<file path="src/rtl/dec_to_ieee_if.sv">
// rtl/dec_to_ieee_if.sv - handshake bundle between a producer/consumer and dec_to_ieee
//
// Signals:
//   in_dec       producer -> block   signed value scaled by 10
//   in_valid     producer -> block   in_dec valid this cycle
//   in_ready     block -> producer   block accepts in_dec this cycle
//   out_ieee     block -> consumer   single-precision encoding of in_dec/10
//   out_inexact  block -> consumer   result was rounded
//   out_valid    block -> consumer   out_ieee/out_inexact valid
//   out_ready    consumer -> block   consumer takes the result this cycle
// Modports: master (testbench / surrounding logic), slave (dec_to_ieee).

interface dec_to_ieee_if;
    logic [31:0] in_dec;
    logic        in_valid;
    logic        in_ready;
    logic [31:0] out_ieee;
    logic        out_inexact;
    logic        out_valid;
    logic        out_ready;

    modport master (
        output in_dec, in_valid, out_ready,
        input  in_ready, out_ieee, out_inexact, out_valid
    );

    modport slave (
        input  in_dec, in_valid, out_ready,
        output in_ready, out_ieee, out_inexact, out_valid
    );
endinterface

</file>
<file path="src/rtl/dec_to_ieee.sv">
// rtl/dec_to_ieee.sv - converts a tenths-scaled signed integer to IEEE-754 single precision
//
// Ports:
//   clk   rising-edge clock
//   rst   synchronous active-low reset
//   bus   dec_to_ieee_if.slave: in_dec/in_valid/in_ready input handshake,
//         out_ieee/out_inexact/out_valid/out_ready output handshake
//
// Operation: IDLE accepts a value, DIV performs 60 restoring-division steps by 10
// (32 magnitude bits followed by 28 fraction bits), NORM finds the leading one,
// ROUND applies round-to-nearest-even, DONE holds the result until taken.

module dec_to_ieee (
    input  logic         clk,
    input  logic         rst,
    dec_to_ieee_if.slave bus
);

    typedef enum logic [2:0] {IDLE, DIV, NORM, ROUND, DONE} state_t;

    state_t      state;
    state_t      state_nxt;

    logic        sign;
    logic [31:0] mag_sr;
    logic [3:0]  rem;
    logic [59:0] quo;
    logic [5:0]  cnt;

    logic [23:0] sig;
    logic        guard;
    logic        sticky;
    logic        zero;
    logic [7:0]  exp_b;

    logic [31:0] ieee_q;
    logic        inexact_q;

    // Division step: bring down the next dividend bit. Once the 32 magnitude
    // bits have been shifted out, mag_sr supplies zeros for the fraction bits.
    logic [4:0]  rem_sh;
    logic        rem_ge;
    logic [3:0]  rem_diff;
    logic [3:0]  rem_nxt;

    always_comb begin
        rem_sh   = {rem, mag_sr[31]};
        rem_ge   = (rem_sh >= 5'd10);
        // The difference is below 10 whenever it is used, so 4 bits suffice.
        rem_diff = rem_sh[3:0] - 4'd10;
        rem_nxt  = rem_ge ? rem_diff : rem_sh[3:0];
    end

    // Normalisation: shift the leading one up to bit 59 so that the
    // significand, guard and sticky fields sit at fixed positions. Bits
    // shifted in from below index 0 are zero.
    logic [5:0]  lead_pos;
    logic [59:0] quo_norm;
    logic [23:0] norm_sig;
    logic        norm_guard;
    logic        norm_sticky;
    logic [7:0]  norm_exp;

    always_comb begin
        lead_pos = 6'd0;
        for (int i = 0; i < 60; i++) begin
            if (quo[i]) begin
                lead_pos = 6'(i);
            end
        end
        quo_norm    = quo << (6'd59 - lead_pos);
        norm_sig    = quo_norm[59:36];
        norm_guard  = quo_norm[35];
        norm_sticky = (|quo_norm[34:0]) | (rem != 4'd0);
        // Unbiased exponent is lead_pos-28; add the bias of 127.
        norm_exp    = {2'b00, lead_pos} + 8'd99;
    end

    // Rounding: nearest-even; a carry out of the significand renormalises.
    logic        rnd_up;
    logic [24:0] rnd_sum;
    logic [22:0] rnd_frac;
    logic [7:0]  rnd_exp;

    always_comb begin
        rnd_up   = guard & (sticky | sig[0]);
        rnd_sum  = {1'b0, sig} + {24'd0, rnd_up};
        rnd_frac = rnd_sum[24] ? rnd_sum[23:1] : rnd_sum[22:0];
        rnd_exp  = exp_b + {7'd0, rnd_sum[24]};
    end

    always_ff @(posedge clk) begin
        if (!rst) begin
            state <= IDLE;
        end else begin
            state <= state_nxt;
        end
    end

    always_comb begin
        state_nxt = state;
        case (state)
            IDLE:    if (bus.in_valid)  state_nxt = DIV;
            DIV:     if (cnt == 6'd59)  state_nxt = NORM;
            NORM:                       state_nxt = ROUND;
            ROUND:                      state_nxt = DONE;
            DONE:    if (bus.out_ready) state_nxt = IDLE;
            default:                    state_nxt = IDLE;
        endcase
    end

    always_ff @(posedge clk) begin
        if (!rst) begin
            sign      <= 1'b0;
            mag_sr    <= 32'd0;
            rem       <= 4'd0;
            quo       <= 60'd0;
            cnt       <= 6'd0;
            sig       <= 24'd0;
            guard     <= 1'b0;
            sticky    <= 1'b0;
            zero      <= 1'b0;
            exp_b     <= 8'd0;
            ieee_q    <= 32'd0;
            inexact_q <= 1'b0;
        end else begin
            case (state)
                IDLE: begin
                    if (bus.in_valid) begin
                        sign   <= bus.in_dec[31];
                        // -2^31 negates to itself, which is the correct
                        // unsigned magnitude 0x80000000.
                        mag_sr <= bus.in_dec[31] ? -bus.in_dec : bus.in_dec;
                        rem    <= 4'd0;
                        quo    <= 60'd0;
                        cnt    <= 6'd0;
                    end
                end
                DIV: begin
                    mag_sr <= {mag_sr[30:0], 1'b0};
                    rem    <= rem_nxt;
                    quo    <= {quo[58:0], rem_ge};
                    cnt    <= cnt + 6'd1;
                end
                NORM: begin
                    sig    <= norm_sig;
                    guard  <= norm_guard;
                    sticky <= norm_sticky;
                    exp_b  <= norm_exp;
                    zero   <= (quo == 60'd0);
                end
                ROUND: begin
                    if (zero) begin
                        ieee_q    <= 32'd0;
                        inexact_q <= 1'b0;
                    end else begin
                        ieee_q    <= {sign, rnd_exp, rnd_frac};
                        inexact_q <= guard | sticky;
                    end
                end
                default: ;
            endcase
        end
    end

    assign bus.in_ready    = (state == IDLE);
    assign bus.out_valid   = (state == DONE);
    assign bus.out_ieee    = ieee_q;
    assign bus.out_inexact = inexact_q;

endmodule

</file>
<file path="src/flat_wrapper.sv">
// flat-port wrapper written by rule: the top's interface ports become plain ports
module dec_to_ieee_flat 
  (clk, rst, bus_in_dec, bus_in_valid, bus_out_ready, bus_in_ready, bus_out_ieee, bus_out_inexact, bus_out_valid);
  dec_to_ieee_if bus_i ();
  input  logic clk;
  input  logic rst;
  input wire logic [$bits(bus_i.in_dec)-1:0] bus_in_dec;
  input wire logic [$bits(bus_i.in_valid)-1:0] bus_in_valid;
  input wire logic [$bits(bus_i.out_ready)-1:0] bus_out_ready;
  output wire logic [$bits(bus_i.in_ready)-1:0] bus_in_ready;
  output wire logic [$bits(bus_i.out_ieee)-1:0] bus_out_ieee;
  output wire logic [$bits(bus_i.out_inexact)-1:0] bus_out_inexact;
  output wire logic [$bits(bus_i.out_valid)-1:0] bus_out_valid;
  assign bus_i.in_dec = bus_in_dec;
  assign bus_i.in_valid = bus_in_valid;
  assign bus_i.out_ready = bus_out_ready;
  assign bus_in_ready = bus_i.in_ready;
  assign bus_out_ieee = bus_i.out_ieee;
  assign bus_out_inexact = bus_i.out_inexact;
  assign bus_out_valid = bus_i.out_valid;
  dec_to_ieee u_core (.clk(clk), .rst(rst), .bus(bus_i));
endmodule
</file>
<file path="config.mk">
export PLATFORM = ihp-sg13g2
export DESIGN_NAME = dec_to_ieee_flat
export DESIGN_NICKNAME = d
export VERILOG_FILES = /design/src/rtl/dec_to_ieee_if.sv /design/src/rtl/dec_to_ieee.sv /design/src/flat_wrapper.sv
export SDC_FILE = /design/constraint.sdc
export NUM_CORES = 1
export LEC_CHECK = 0
export ABC_AREA = 1
export CAP_MARGIN = 15
export CELL_PAD_IN_SITES_DETAIL_PLACEMENT = 1
export CELL_PAD_IN_SITES_GLOBAL_PLACEMENT = 1
export CORE_MARGIN = 20
export CORE_UTILIZATION = 45
export CTS_CLUSTER_DIAMETER = 30
export DETAILED_ROUTE_END_ITERATION = 7
export DONT_BUFFER_PORTS = 1
export PLACE_DENSITY_LB_ADDON = 0.12
export RECOVER_POWER = 100
export SYNTH_ARGS = -nofsm -noshare
export SYNTH_HDL_FRONTEND = slang
export SYNTH_SLANG_ARGS = --single-unit
</file>
<file path="constraint.sdc">
create_clock -name clk -period 3.2 [get_ports clk]
set_input_delay 0.8 -clock clk [delete_from_list [all_inputs] [get_ports clk]]
set_output_delay 0.8 -clock clk [all_outputs]
set_load 0.005 [all_outputs]
</file>
==> run summary, run 1 <==
For this configuration, the core starts out at a cell density of 46.2%. The logs give 7.7% for the combinational power share and 39.8% for the proportion of power drawn by the clock network. The flow ran to the end, but the final reports show violations. For this run, the number of standard cells in the final layout without fillers is 2,628.

The logs give 14.4 ps for the clock skew after layout and 173 for the count of clock tree sinks. The critical path in this run is classified as flip-flop to flip-flop. The worst setup path is captured at a flip-flop.

The cell count after synthesis is 1,978. Among the stages of the critical path, the cell type that occurs most often is sg13g2_nand2_2. The run gives 13,200 sq um as the total area of multi-input combinational cells. The region available for standard cell placement spans 52,700 sq um.

The worst setup path is launched from a flip-flop. The die is 273 um wide. The die covers 74,400 sq um. The sequential cell fraction of total power is 52.5%, and the number of max-fanout violations in the final report is 1. Entering global routing, the biggest net connects 32 pins. Detailed placement ended at an HPWL of 49,700 um.

The layout filler cell count came out at 3,977. Global routing used 13.4% of the available tracks across all layers. Via count of the first global-routing pass: 16,200. Cell internal power was estimated by the tool at 0.00469 W. The repair_antennas step left the layout with diodes totalling 0. The post-synthesis area per instance is 12.3 sq um. The checks that failed: fanout limit, setup timing. The signal arrival time at the worst endpoint was 4350 ps. Setup violations remaining at the end of the flow were counted as 42. Using the TritonRoute via totals, the vias-per-cell ratio works out to 6.24.

The vertical die dimension came out at 273 um. In this run the critical register-to-register path is captured at u_core.sig[4]$_SDFFE_PN0P_. For the number of hold violations in the final report, the log shows 0. The tools report the highest clock rate as 242 MHz. In this run the static leakage power is 1230 nW.

The longest individual stage delay on the worst path was 210 ps. After detailed routing, the number of remaining DRC violations is 0. The peak supply drop was 0.00394 V; the share of final-layout standard cells stronger than drive strength 1 was 14.9%.

The final critical path takes up 129% of the cycle. With fillers left out, the area of the finished cells amounts to 30,800 sq um. For the required time reported for the critical path endpoint, the log shows 3420 ps.

The most used flip-flop cell after synthesis is sg13g2_dfrbpq_1. Slew of the pin with the lowest slew margin: 377 ps. The longest clock path from root to sink contains 3 buffers. TritonCTS built the clock tree. The run gives 0 as the max-capacitance violation count.

Along the worst path, the maximum fanout reaches 7. The first global-routing pass estimated 116,000 um of wire. The placed cell count was 2,393; the fraction of the yosys area taken by sequential cells was 34.8%. The signed area change from the synthesized netlist to the final layout works out to 26.5%. The placed instances occupy a cell area of 27,000 sq um. The first TritonRoute pass finished after 5 iterations. The critical path starts at u_core.quo[2]$_SDFFE_PN0P_. Path class of the lowest-slack min-delay path: flip-flop to flip-flop. Total wire length: 77,400 um.

Routability-driven placement finished with a final weighted congestion of 0.507. Final hold analysis gives a worst-case slack of 305 ps. The number of port buffers came out at 0. The slowest stage of the critical path is the sg13g2_dfrbpq_2 cell.

Setup repair after global routing could not meet its margin everywhere. Of the total power, the share spent switching nets is 20.2%. The routed layout has 16,400 vias. 71 I/O pins were placed. Once detail routing completed, the nets flagged for antenna violations numbered 0.

The first routing iteration left 1,394 violations. The analysis attributes to net switching a power of 0.00119 W. For the final max-slew violation count, the log shows 0. The endpoint of the most critical setup path was u_core.sig[4]$_SDFFE_PN0P_.

The cell area that synthesis handed to floorplanning was 24,400 sq um. Cell count of the worst reg-to-reg path: 70. Setup slack of the critical path after layout: -931 ps.

After clock tree synthesis, the clock-pin slew on the worst setup and hold paths is 30 ps. For flop-to-flop paths, the worst setup slack is -930 ps. The number of tap cells added at floorplan was 0; the initial antenna violation count was 0. For the worst-skew pair, the clock arrives at the later sink with an insertion delay of 380 ps.

The run gives 0 as the total congestion overflow after global routing. For the number of nets in the layout, the log shows 2,653. The TritonCTS buffer count was 49; the total number of H-tree levels was 5. The logs give 35 for the number of different library cells in the post-synthesis netlist and 8480 sq um for the area of all sequential standard cells. The tree is rooted in a sg13g2_buf_8. Along the worst hold path, the cell count comes to 2.

The number of synthesis warnings was 1; the power per cell area was 191 nW/um^2. The tools report the launching point of the worst reg2reg path as u_core.quo[2]$_SDFFE_PN0P_. The routed wirelength normalized by instance count works out to 29.4 um. Measured against its own limit, the worst slew margin works out to 85.0%. After synthesis the netlist holds a flip-flop and latch count of 173. The final critical-path required period was 4130 ps; the site row count was 60.
[sequential cells by signal, indices dropped and copies added (netlist names)]
signal / flops
u_core.zero: 1
u_core.sign: 1
u_core.bus.out_inexact: 1
u_core.exp_b: 7
u_core.bus.out_ieee: 32
u_core.rem: 4
u_core.guard: 1
u_core.sticky: 1
u_core.quo: 60
u_core.state: 3
u_core.sig: 24
u_core.cnt: 6
u_core.mag_sr: 32
[kinds of logic (layout without fill, tap and decap cells)]
kind of cell / count (synthesis) / after routing / share of synthesized area [%]
xor gates and xnor gates: 6 / 6 / 0.358
AOI/OAI and AO/OA: 435 / 435 / 17.1
other: 1 / 173 / 0.0298
and+or+nand+nor: 998 / 998 / 34.3
DFF: 173 / 173 / 34.8
buffers and inverters: 361 / 839 / 13.1
muxes: 4 / 4 / 0.298
[per-stage QoR]
stage / setup TNS, ps / utilization, % / setup WS, ps / total power [W]
floorplan: -5030 / - / -249 / 0.00341
global placement: -16190 / 51.2 / -637 / 0.00352
detailed placement: -20060 / 51.2 / -745 / 0.00354
CTS: -17120 / 57.7 / -675 / 0.00583
global route: -42120 / 58.5 / -1240 / 0.00606
finish: -27100 / 58.5 / -931 / 0.00588
[layout by cell type (no fill, tap or decap), types with 4 or more instances in the layout]
master,n
sg13g2_buf_1,514
sg13g2_nand2_1,314
sg13g2_nand3_1,251
sg13g2_o21ai_1,182
sg13g2_tiehi,173
sg13g2_dfrbpq_1,170
sg13g2_nor2_1,139
sg13g2_a21oi_1,137
sg13g2_inv_1,134
sg13g2_nand2_2,111
sg13g2_a22oi_1,69
sg13g2_buf_8,64
sg13g2_nand2b_1,60
sg13g2_buf_2,48
sg13g2_nor2_2,43
sg13g2_inv_2,42
sg13g2_a21oi_2,28
sg13g2_buf_16,22
sg13g2_a221oi_1,14
sg13g2_and2_1,13
sg13g2_nor3_1,12
sg13g2_nor4_1,10
sg13g2_nand4_1,9
sg13g2_nor2b_1,9
sg13g2_buf_4,9
sg13g2_xnor2_1,6
sg13g2_nor2b_2,6
sg13g2_and3_1,6
sg13g2_a21o_1,5
sg13g2_inv_4,4
sg13g2_mux2_1,4
sg13g2_nor4_2,4
[worst max-delay path, delay by kind of cell, from the launching register on]
| kind | cells | cell delay, ps |
|---|---|---|
| simple gates | 57 | 2590 |
| buf+inv | 9 | 660 |
| compound gates | 4 | 500 |
| flops | 1 | 210 |
[per-layer routing]
layer / track usage, % / routed length (um) / vias up
Metal5: 0 / 218 / -
Metal4: 2.79 / 8060 / 37
Metal3: 17.5 / 28400 / 844
Metal2: 35.3 / 40700 / 7736
Metal1: - / - / 7783
[power groups by stage]
stage	clock network (W)	registers, W	logic (W)
after CTS	0.00232	0.00308	0.000431
final	0.00234	0.00309	0.000452
after global routing	0.00246	0.00309	0.000505
after detailed placement	0	0.00311	0.000424
after floorplan	0	0.00310	0.000307
after global placement	0	0.00311	0.000410
[how the worst min path moves through the flow]
stage                                                 to  slack [ps]                            from
after floorplan               u_core.cnt[5]$_SDFFE_PN0P_         280      u_core.cnt[5]$_SDFFE_PN0P_
after global placement        u_core.cnt[5]$_SDFFE_PN0P_         290      u_core.cnt[5]$_SDFFE_PN0P_
after detailed placement  u_core.mag_sr[17]$_SDFFE_PN0P_         300  u_core.mag_sr[17]$_SDFFE_PN0P_
after CTS                 u_core.mag_sr[17]$_SDFFE_PN0P_         310  u_core.mag_sr[17]$_SDFFE_PN0P_
after global routing      u_core.mag_sr[30]$_SDFFE_PN0P_         320  u_core.mag_sr[30]$_SDFFE_PN0P_
final                      u_core.mag_sr[5]$_SDFFE_PN0P_         300   u_core.mag_sr[5]$_SDFFE_PN0P_
[timing repair]
action / in CTS / in global routing
setup endpoints to repair: 38 / 56
pin swaps: 47 / 97
setup buffers: 204 / 63
gates resized for setup: 79 / 138
hold buffers: 0 / 0
gates cloned: 0 / 0
[synthesized netlist by cell type, types with 2 or more instances]
cell,count,share of area [%]
sg13g2_and2_1,13,0.48
sg13g2_buf_8,18,1.7
sg13g2_inv_4,2,0.089
sg13g2_nand2b_1,62,2.3
sg13g2_a22oi_1,69,3.1
sg13g2_mux2_1,4,0.30
sg13g2_or2_1,2,0.074
sg13g2_nand2_1,362,11
sg13g2_nand3b_1,3,0.16
sg13g2_nor2b_1,13,0.48
sg13g2_nor4_1,14,0.63
sg13g2_nor2_1,159,4.7
sg13g2_buf_1,97,2.9
sg13g2_o21ai_1,182,6.8
sg13g2_and3_1,6,0.31
sg13g2_nor2b_2,2,0.10
sg13g2_nor3_1,15,0.56
sg13g2_buf_16,4,0.74
sg13g2_nand2_2,63,2.8
sg13g2_a221oi_1,14,0.83
sg13g2_nor2_2,23,1.0
sg13g2_buf_2,31,1.2
sg13g2_nand3_1,251,9.3
sg13g2_inv_2,31,0.92
sg13g2_xnor2_1,6,0.36
sg13g2_inv_1,135,3.0
sg13g2_a21oi_1,164,6.1
sg13g2_buf_4,42,2.5
sg13g2_a21o_1,5,0.26
sg13g2_nand4_1,9,0.40
sg13g2_dfrbpq_1,173,35
[area by class of cell]
cell class / instances / area share [%]
Tie cell: 173 / 4.07
Timing Repair Buffer: 608 / 17.2
Clock inverter: 13 / 0.230
Sequential cell: 173 / 27.5
Multi-Input combinational cell: 1443 / 42.7
Inverter: 169 / 3.39
Clock buffer: 49 / 4.88
No activity file was read; power rests on OpenSTA's default activity.
==> run 2, diff against run 1 <==
- clock period: 3.2 -> 3.95 ns (I/O delays scaled with it)
==> run summary, run 2 (synthesis gave the netlist of run 1 again) <==
The hold path endpoint is u_core.mag_sr[20]$_SDFFE_PN0P_. The switching power share of the total came out at 19.5% (-0.71 points). The post-layout total power is 0.00472 W (-20%), and the signal arrival time at the worst endpoint is 4220 ps (-130 ps). The run gives 49 (unchanged) as the TritonCTS buffer count. The initial antenna violation count is 0 (unchanged). The path class of the lowest-slack min-delay path was flip-flop to flip-flop. The slowest library cell on the worst path was sg13g2_dfrbpq_2. The DRC violation count after routing is 0 (unchanged).

The tools report the clock latency on the worst-skew pair as 380 ps (about the same). The area of the core was 52,700 sq um (unchanged). The via count is 14,000 (-15%), and the HPWL after detailed placement is 46,600 um (-6.3%). The slew of the pin with the lowest slew margin came out at 354 ps (-23.3 ps). The number of standard cells in the layout, taps in and fillers out is 2,318 (-12%), and the total leakage power is 1430 nW (+16%). Combinational power share: 7.2% (-0.5 points). The via count of the first global-routing pass is 14,200 (-12%), and the largest net degree at the start of global routing is 32 (unchanged). The setup slack of the critical path after layout was -11.1 ps (+920 ps); the share of final-layout standard cells stronger than drive strength 1 was 10.8% (-4.0 points).

The reported net switching power was 0.000921 W (-23%); the iteration-0 DRC count of the detailed router was 740 (-47%). The number of top-level design ports came out at 71 (unchanged). The run gives 1 (unchanged) as the number of max-fanout violations in the final report. In the layout the commonest cells are 354 x sg13g2_nand2_1, 252 x sg13g2_buf_1, 251 x sg13g2_nand3_1. TritonCTS built the clock tree. The number of port buffers was 0 (unchanged); the number of nets in the layout was 2,343 (-12%). The total wire length was 59,300 um (-23%); the sequential cell fraction of total power was 52.9% (+0.4 points). The logs give 3 (unchanged) for the worst-case clock buffer depth and 85.9% (+0.93 points) for the max-slew headroom at the worst pin. For the max-capacitance violation count, the log shows 0 (unchanged). Longest individual stage delay on the worst path: 210 ps (about the same). Setup repair after global routing could not meet its margin everywhere. Clock-pin slew on the worst setup and hold paths: 30 ps (about the same). The tools report the end of the worst register-to-register path as u_core.zero$_SDFFE_PN0P_. The setup slack of the worst register-to-register path was -10 ps (+920 ps). Counting stages on the worst path, the most repeated cell is sg13g2_nand2_2. The global-route wire length before repair came out at 93,000 um (-20%). The startpoint identified for the worst hold timing path is u_core.mag_sr[20]$_SDFFE_PN0P_.

The library cell used most frequently in the layout, excluding fill and tap cells, is sg13g2_nand2_1. The cell count of the worst reg-to-reg path was 70 (unchanged). The run gives 5 (unchanged) as the total number of H-tree levels.

CTS placed an instance of sg13g2_buf_8 at the clock tree root. The detailed-routing iteration count for the pre-antenna-repair pass is 5 (unchanged). Type of origin of the critical path: a flip-flop. For the number of tap cells added at floorplan, the log shows 0 (unchanged).

The number of antenna diodes was 0 (unchanged); the clock skew after layout was 17.2 ps (+2.77 ps). The critical path in this run is classified as flip-flop to flip-flop. The flow ran to the end, but the final reports show violations. Maximum fanout along the worst path: 8 (+1). The placed cell count came out at 2,238 (-6.5%). u_core.quo holds more flip-flops than any other register.

The run gives 4 (-90%) as the final count of negative-setup-slack endpoints. The proportion of power drawn by the clock network was 39.8% (about the same); the final max-slew violation count was 0 (unchanged). The effective utilization at floorplan was 46.2% (unchanged). The vertical die dimension is 273 um (unchanged).

The required time reported for the critical path endpoint was 4200 ps (+780 ps). The count of clock tree sinks came out at 173 (unchanged). The total congestion overflow after global routing came out at 0 (unchanged).

The post-route clock period utilization came out at 100% (-29 points). The worst register-to-register path begins at u_core.quo[2]$_SDFFE_PN0P_. The global placement routability congestion was 0.507 (about the same); the final critical-path required period was 3960 ps (-170 ps). Routed wirelength normalized by instance count: 25.6 um (-13%). STA classifies the critical path endpoint as a flip-flop. The signed area change from the synthesized netlist to the final layout was 13.9%; the overall die width was 273 um (unchanged). Site row count: 60 (unchanged). Tracing the worst setup path back leads to its startpoint at u_core.quo[2]$_SDFFE_PN0P_. Number of vias per cell after detailed routing: 6.04 (-3.1%).

The count of cells along the worst hold path is 2 (unchanged). The peak supply drop is 0.00535 V (+36%), and the hold-fix buffer count after cts is 0 (unchanged). The final reports fail on fanout limit, setup timing.

The remaining antenna violation count after routing is 0 (unchanged), and the highest clock rate is 252 MHz (+4.3%). The power per cell area was 170 nW/um^2 (-11%); the total routing usage reported by global routing was 10.4% (-2.9 points). The overall die area was 74,400 sq um (unchanged); the number of hold violations in the final report was 0 (unchanged). For the internal portion of total power, the log shows 0.00379 W (-19%).

The flip-flop count of the largest register after layout was 60 (unchanged).
-- run 2: cell types whose count changed in the layout (fill, tap and decap cells not counted), sizes merged --
cell and delta:
buf -310
-- run 2: repair_timing --
action / in CTS / in global routing
cloned: 0 / 0
gates resized for setup: 11 / 62
pin swaps: 8 / 42
setup buffers: 3 / 18
setup endpoints to repair: 27 / 31
-- run 2: how the worst max path moves through the flow --
| stage | to | slack (ps) | depth (start not counted) |
|---|---|---|---|
| 2_1_floorplan | u_core.sig[12]$_SDFFE_PN0P_ | 490 | 67 |
| 5_1_grt | u_core.sig[19]$_SDFFE_PN0P_ | -350 | 68 |
| 3_3_place_gp | u_core.sticky$_SDFFE_PN0P_ | 90 | 43 |
| 3_5_place_dp | u_core.sig[22]$_SDFFE_PN0P_ | -200 | 68 |
| 6_report | u_core.zero$_SDFFE_PN0P_ | -10 | 70 |
| 4_1_cts | u_core.sig[23]$_SDFFE_PN0P_ | 3 | 68 |
-- run 2: metrics by stage --
| step | hold slack, ps | utilization (%) | area, sq um | setup TNS [ps] | setup slack, ps |
|---|---|---|---|---|---|
| 6_report | 307 | 52.7 | 27800 | -36.7 | -11.1 |
| 5_1_grt | 325 | 52.7 | 27800 | -8530 | -352 |
| 4_1_cts | 309 | 51.8 | 27300 | 0 | 3.13 |
| 3_5_place_dp | 298 | 48.7 | 25700 | -4200 | -196 |
| 3_3_place_gp | 290 | 48.7 | 25600 | 0 | 94.2 |
| 2_1_floorplan | 278 | - | 25600 | 0 | 487 |
-- run 2: metal layers --
metal	global-route usage, %	wire [um]
Metal2	27.1	32400
Metal3	15.5	24600
Metal4	0.338	2300
Metal5	0	0
-- run 2: power groups by stage --
stage / logic [W] / clock network, W / registers, W
finish: 0.000342 / 0.00188 / 0.00250
global route: 0.000390 / 0.00199 / 0.00250
CTS: 0.000338 / 0.00191 / 0.00250
detailed placement: 0.000335 / 0 / 0.00252
global placement: 0.000328 / 0 / 0.00252
floorplan: 0.000249 / 0 / 0.00251
-- run 2: layout make-up --
type,count,area [sq um]
Fill cell,4023,24900
Multi-Input combinational cell,1443,12900
Sequential cell,173,8480
Timing Repair Buffer,298,2580
Clock buffer,49,1500
Tie cell,173,1260
Inverter,169,992
Clock inverter,13,70.8
-- run 2: critical path, delay by kind of cell, from the launching register on --
kind	cells	cell delay, ps
flops	1	210
compound gates	6	490
buf+inv	7	590
simple gates	57	2540
==> run 3, diff against run 2 <==
- ABC_AREA: 1 -> not set
- GPL_ROUTABILITY_DRIVEN: not set -> 1
==> run summary, run 3 <==
The tools report the TritonCTS buffer count as 49 (unchanged). The number of tap cells added at floorplan is 0 (unchanged). The DRC violation count after routing is 0 (unchanged). The setup TNS is 0 ps (+36.7 ps), and the overall die area is 75,800 sq um (+1.9%). The flip-flop count of the largest register after layout is 60 (unchanged), and the post-synthesis area per instance is 14.7 sq um (+20%).

Top layer reached by signal wires: Metal5. The tools report the number of nets in the layout as 1,906 (-19%). The final critical-path required period works out to 3530 ps (-434 ps). Longest individual stage delay on the worst path: 370 ps (+160 ps). The largest net degree at the start of global routing was 35 (+9.4%). The run gives 380 ps (about the same) as the clock latency on the worst-skew pair. The signal arrival time at the worst endpoint is 3790 ps (-430 ps), and the maximum fanout along the worst path is 8 (unchanged). The run gives 1640 nW (+15%) as the total leakage power.

Ranked by instance count, the synthesized netlist is headed by 199 x sg13g2_nor2_1, 173 x sg13g2_dfrbpq_1, 167 x sg13g2_buf_1. The tools report the fraction of the yosys area taken by sequential cells as 34.0% (-0.78 points). In the post-synthesis netlist, the biggest area contributors are sg13g2_dfrbpq_1 34%, sg13g2_mux2_1 7.8%, sg13g2_mux4_1 7.5%, sg13g2_nor2_1 5.8%, sg13g2_buf_1 4.9%.

Remaining antenna violation count after routing: 0 (unchanged). The logs give 36 (+2.9%) for the number of different library cells in the post-synthesis netlist and 0 (unchanged) for the max-capacitance violation count. The share of final-layout standard cells stronger than drive strength 1 works out to 2.87% (-8.0 points).

The required time reported for the critical path endpoint is 4210 ps (about the same). Most frequent cell on the critical path: sg13g2_buf_1. The run gives 13,000 (-8.6%) as the via count of the first global-routing pass. Number of antenna diodes: 0 (unchanged).

The post-CTS setup-driven buffer insertion count was 0 (-3); the final max-slew violation count was 0 (unchanged). The tools report the number of max-fanout violations in the final report as 1 (unchanged). More flip-flops sit in one register than any other, and that register is u_core.quo.

Via count: 12,400 (-11%). The tree is rooted in a sg13g2_buf_8. The endpoint identified for the worst register-to-register timing path is u_core.sticky$_SDFFE_PN0P_. The startpoint identified for the worst register-to-register timing path is u_core.quo[14]$_SDFFE_PN0P_. For the cell count after synthesis, the log shows 1,691 (-15%). Grouping stages by cell kind, the critical path spends the most delay in compound AO/OA/AOI/OAI gates. Routed wirelength normalized by instance count: 30.6 um (+20%). In the layout the commonest cells are 200 x sg13g2_nor2_1, 193 x sg13g2_buf_1, 173 x sg13g2_dfrbpq_1, 173 x sg13g2_tiehi, 127 x sg13g2_a21oi_1.

The total number of H-tree levels is 5 (unchanged), and the cell count of the worst reg-to-reg path is 17 (-76%). Type of origin of the critical path: a flip-flop. TritonCTS built the clock tree. The slowest stage of the critical path is the sg13g2_o21ai_1 cell.

The flop and latch count out of synthesis came out at 173 (unchanged). Setup repair after global routing left no endpoint under its margin. The tools report the peak supply drop as 0.00540 V (+1.0%).

The worst hold path begins at u_core.mag_sr[22]$_SDFFE_PN0P_. The library cell used most frequently in the layout, excluding fill and tap cells, is sg13g2_nor2_1. The logs give 9.79% (-0.64 points) for the total routing usage reported by global routing and 0 (-11) for the number of instances resized during post-cts repair. The site row count was 61 (+1.7%). Yosys instantiated no cell more often than sg13g2_nor2_1. The total congestion overflow after global routing is 0 (unchanged). Path class of the lowest-slack min-delay path: flip-flop to flip-flop. The run gives 3 (unchanged) as the worst-case clock buffer depth. The number of port buffers works out to 0 (unchanged). The tools report the amount of wire on Metal4 after detailed routing as 1690 um (-27%).

The number of standard cells in the layout, taps in and fillers out came out at 1,881 (-19%). The number of hold violations in the final report is 0 (unchanged), and the overall die width is 275 um (+0.97%). The tools report the setup slack of the worst register-to-register path as 420 ps (+430 ps). sg13g2_dfrbpq_1 takes more of the synthesized area than any other cell.

Metal3 layer wire length in the routed design: 26,200 um (+6.6%). The initial antenna violation count was 0 (unchanged). The top cell type's share of synthesized area was 34.0% (-0.78 points).

The final reports fail on fanout limit. The global-route wire length before repair is 89,000 um (-4.3%), and the clock-pin slew on the worst setup and hold paths is 40 ps (about the same). The run gives 13.5 ps (-3.63 ps) as the clock skew after layout. The run gives 800 (+8.1%) as the iteration-0 DRC count of the detailed router. For the effective utilization at floorplan, the log shows 46.0% (-0.19 points). HPWL after detailed placement: 45,300 um (-2.7%). The critical path is of the flip-flop to flip-flop type.

The count of buffer and inverter cells on the critical path came out at 4 (-3). Total wire length: 57,600 um (-3.0%). The count of cells along the worst hold path was 2 (unchanged). The hold path endpoint is u_core.mag_sr[22]$_SDFFE_PN0P_. Vertical die dimension: 275 um (+0.97%).

The global placement routability congestion was 0.528 (+4.2%); the power per cell area was 164 nW/um^2 (-3.6%). The count of clock tree sinks was 173 (unchanged); the final count of negative-setup-slack endpoints was 0 (-4). Walking the worst path, the cells encountered are buf_1, nand2b_1, a21oi_1, nor4_1, a221oi_1, o21ai_1, buf_1, buf_1, buf_1, mux4_1, and2_1, a221oi_1, o21ai_1, nor4_1, nand4_1, o21ai_1, a21oi_1.

The run finished, with violations left. The post-route clock period utilization was 89.3% (-11 points); the placed cell count was 1,819 (-19%). The hold-fix buffer count after cts is 0 (unchanged), and the detailed-routing iteration count for the pre-antenna-repair pass is 4 (-1). The tools report the number of top-level design ports as 71 (unchanged). The tools report the area of the core as 54,100 sq um (+2.7%). Highest clock rate: 284 MHz (+12%). For the sum of routed wire segments on Metal2, the log shows 29,700 um (-8.6%). The area of the mapped netlist is 24,900 sq um (+2.3%). From synthesis to final layout, the design area changed by 8.75%. The tools report the number of synthesis warnings as 1 (unchanged).

The slew of the pin with the lowest slew margin was 565 ps (+211 ps). The worst setup path is captured at a flip-flop. The most used flip-flop cell after synthesis was sg13g2_dfrbpq_1. The number of vias per cell after detailed routing came out at 6.60 (+9.3%). The max-slew headroom at the worst pin came out at 77.5% (-8.4 points).
## run 3: how the worst max path moves through the flow
stage                                     start                                    to  slack, ps  cells past startpoint
global route         u_core.sig[0]$_SDFFE_PN0P_  u_core.bus.out_ieee[30]$_SDFFE_PN0P_        220                     13
floorplan                         bus_in_dec[0]        u_core.mag_sr[29]$_SDFFE_PN0P_        900                     16
CTS                 u_core.quo[14]$_SDFFE_PN0P_            u_core.sticky$_SDFFE_PN0P_        600                     17
global placement                  bus_in_dec[0]        u_core.mag_sr[29]$_SDFFE_PN0P_        660                     13
detailed placement                bus_in_dec[0]        u_core.mag_sr[29]$_SDFFE_PN0P_        560                     13
finish              u_core.quo[14]$_SDFFE_PN0P_            u_core.sticky$_SDFFE_PN0P_        420                     17
## run 3: cell families after synthesis
| kind of cell | share of synthesized area (%) |
|---|---|
| AO/OA/AOI/OAI | 17.6 |
| buffers and inverters | 9.63 |
| flip-flops | 34.0 |
| AND/OR/NAND/NOR | 19.8 |
| multiplexers | 15.3 |
| XOR/XNOR | 3.67 |
| other | 0.0291 |
## run 3: final cells by class
| class | instances | area, sq um |
|---|---|---|
| Tie cell | 173 | 1260 |
| Inverter | 71 | 386 |
| Multi-Input combinational cell | 1208 | 14000 |
| Timing Repair Buffer | 194 | 1410 |
| Clock inverter | 13 | 70.8 |
| Sequential cell | 173 | 8480 |
| Clock buffer | 49 | 1500 |
| Fill cell | 3765 | 27000 |
## run 3: report_power, final
group          switching (W)  internal, W
clock               0.000646      0.00121
combinational       0.000109    0.0000496
sequential         0.0000103      0.00241
total               0.000766      0.00367
## run 3: metal layers
metal,global-route usage [%],up-vias
Metal4,0.0901,4
Metal3,16.1,250
Metal5,0,-
Metal2,23.8,5835
Metal1,-,6335
## run 3: stage by stage
| step | area (sq um) | setup slack (ps) | total power [W] | utilization, % | hold WS (ps) |
|---|---|---|---|---|---|
| global placement | 25600 | 655 | 0.00259 | 47.2 | 283 |
| floorplan | 26200 | 896 | 0.00256 | - | 267 |
| global route | 27100 | 216 | 0.00457 | 50.1 | 317 |
| CTS | 27100 | 601 | 0.00447 | 50.2 | 300 |
| finish | 27100 | 423 | 0.00444 | 50.1 | 295 |
| detailed placement | 25600 | 562 | 0.00260 | 47.2 | 292 |
## run 3: worst min-delay path: stages (launching register included)
cell	delay, ps
sg13g2_dfrbpq_1	180
sg13g2_nand3_1	40
sg13g2_nand2_1	40
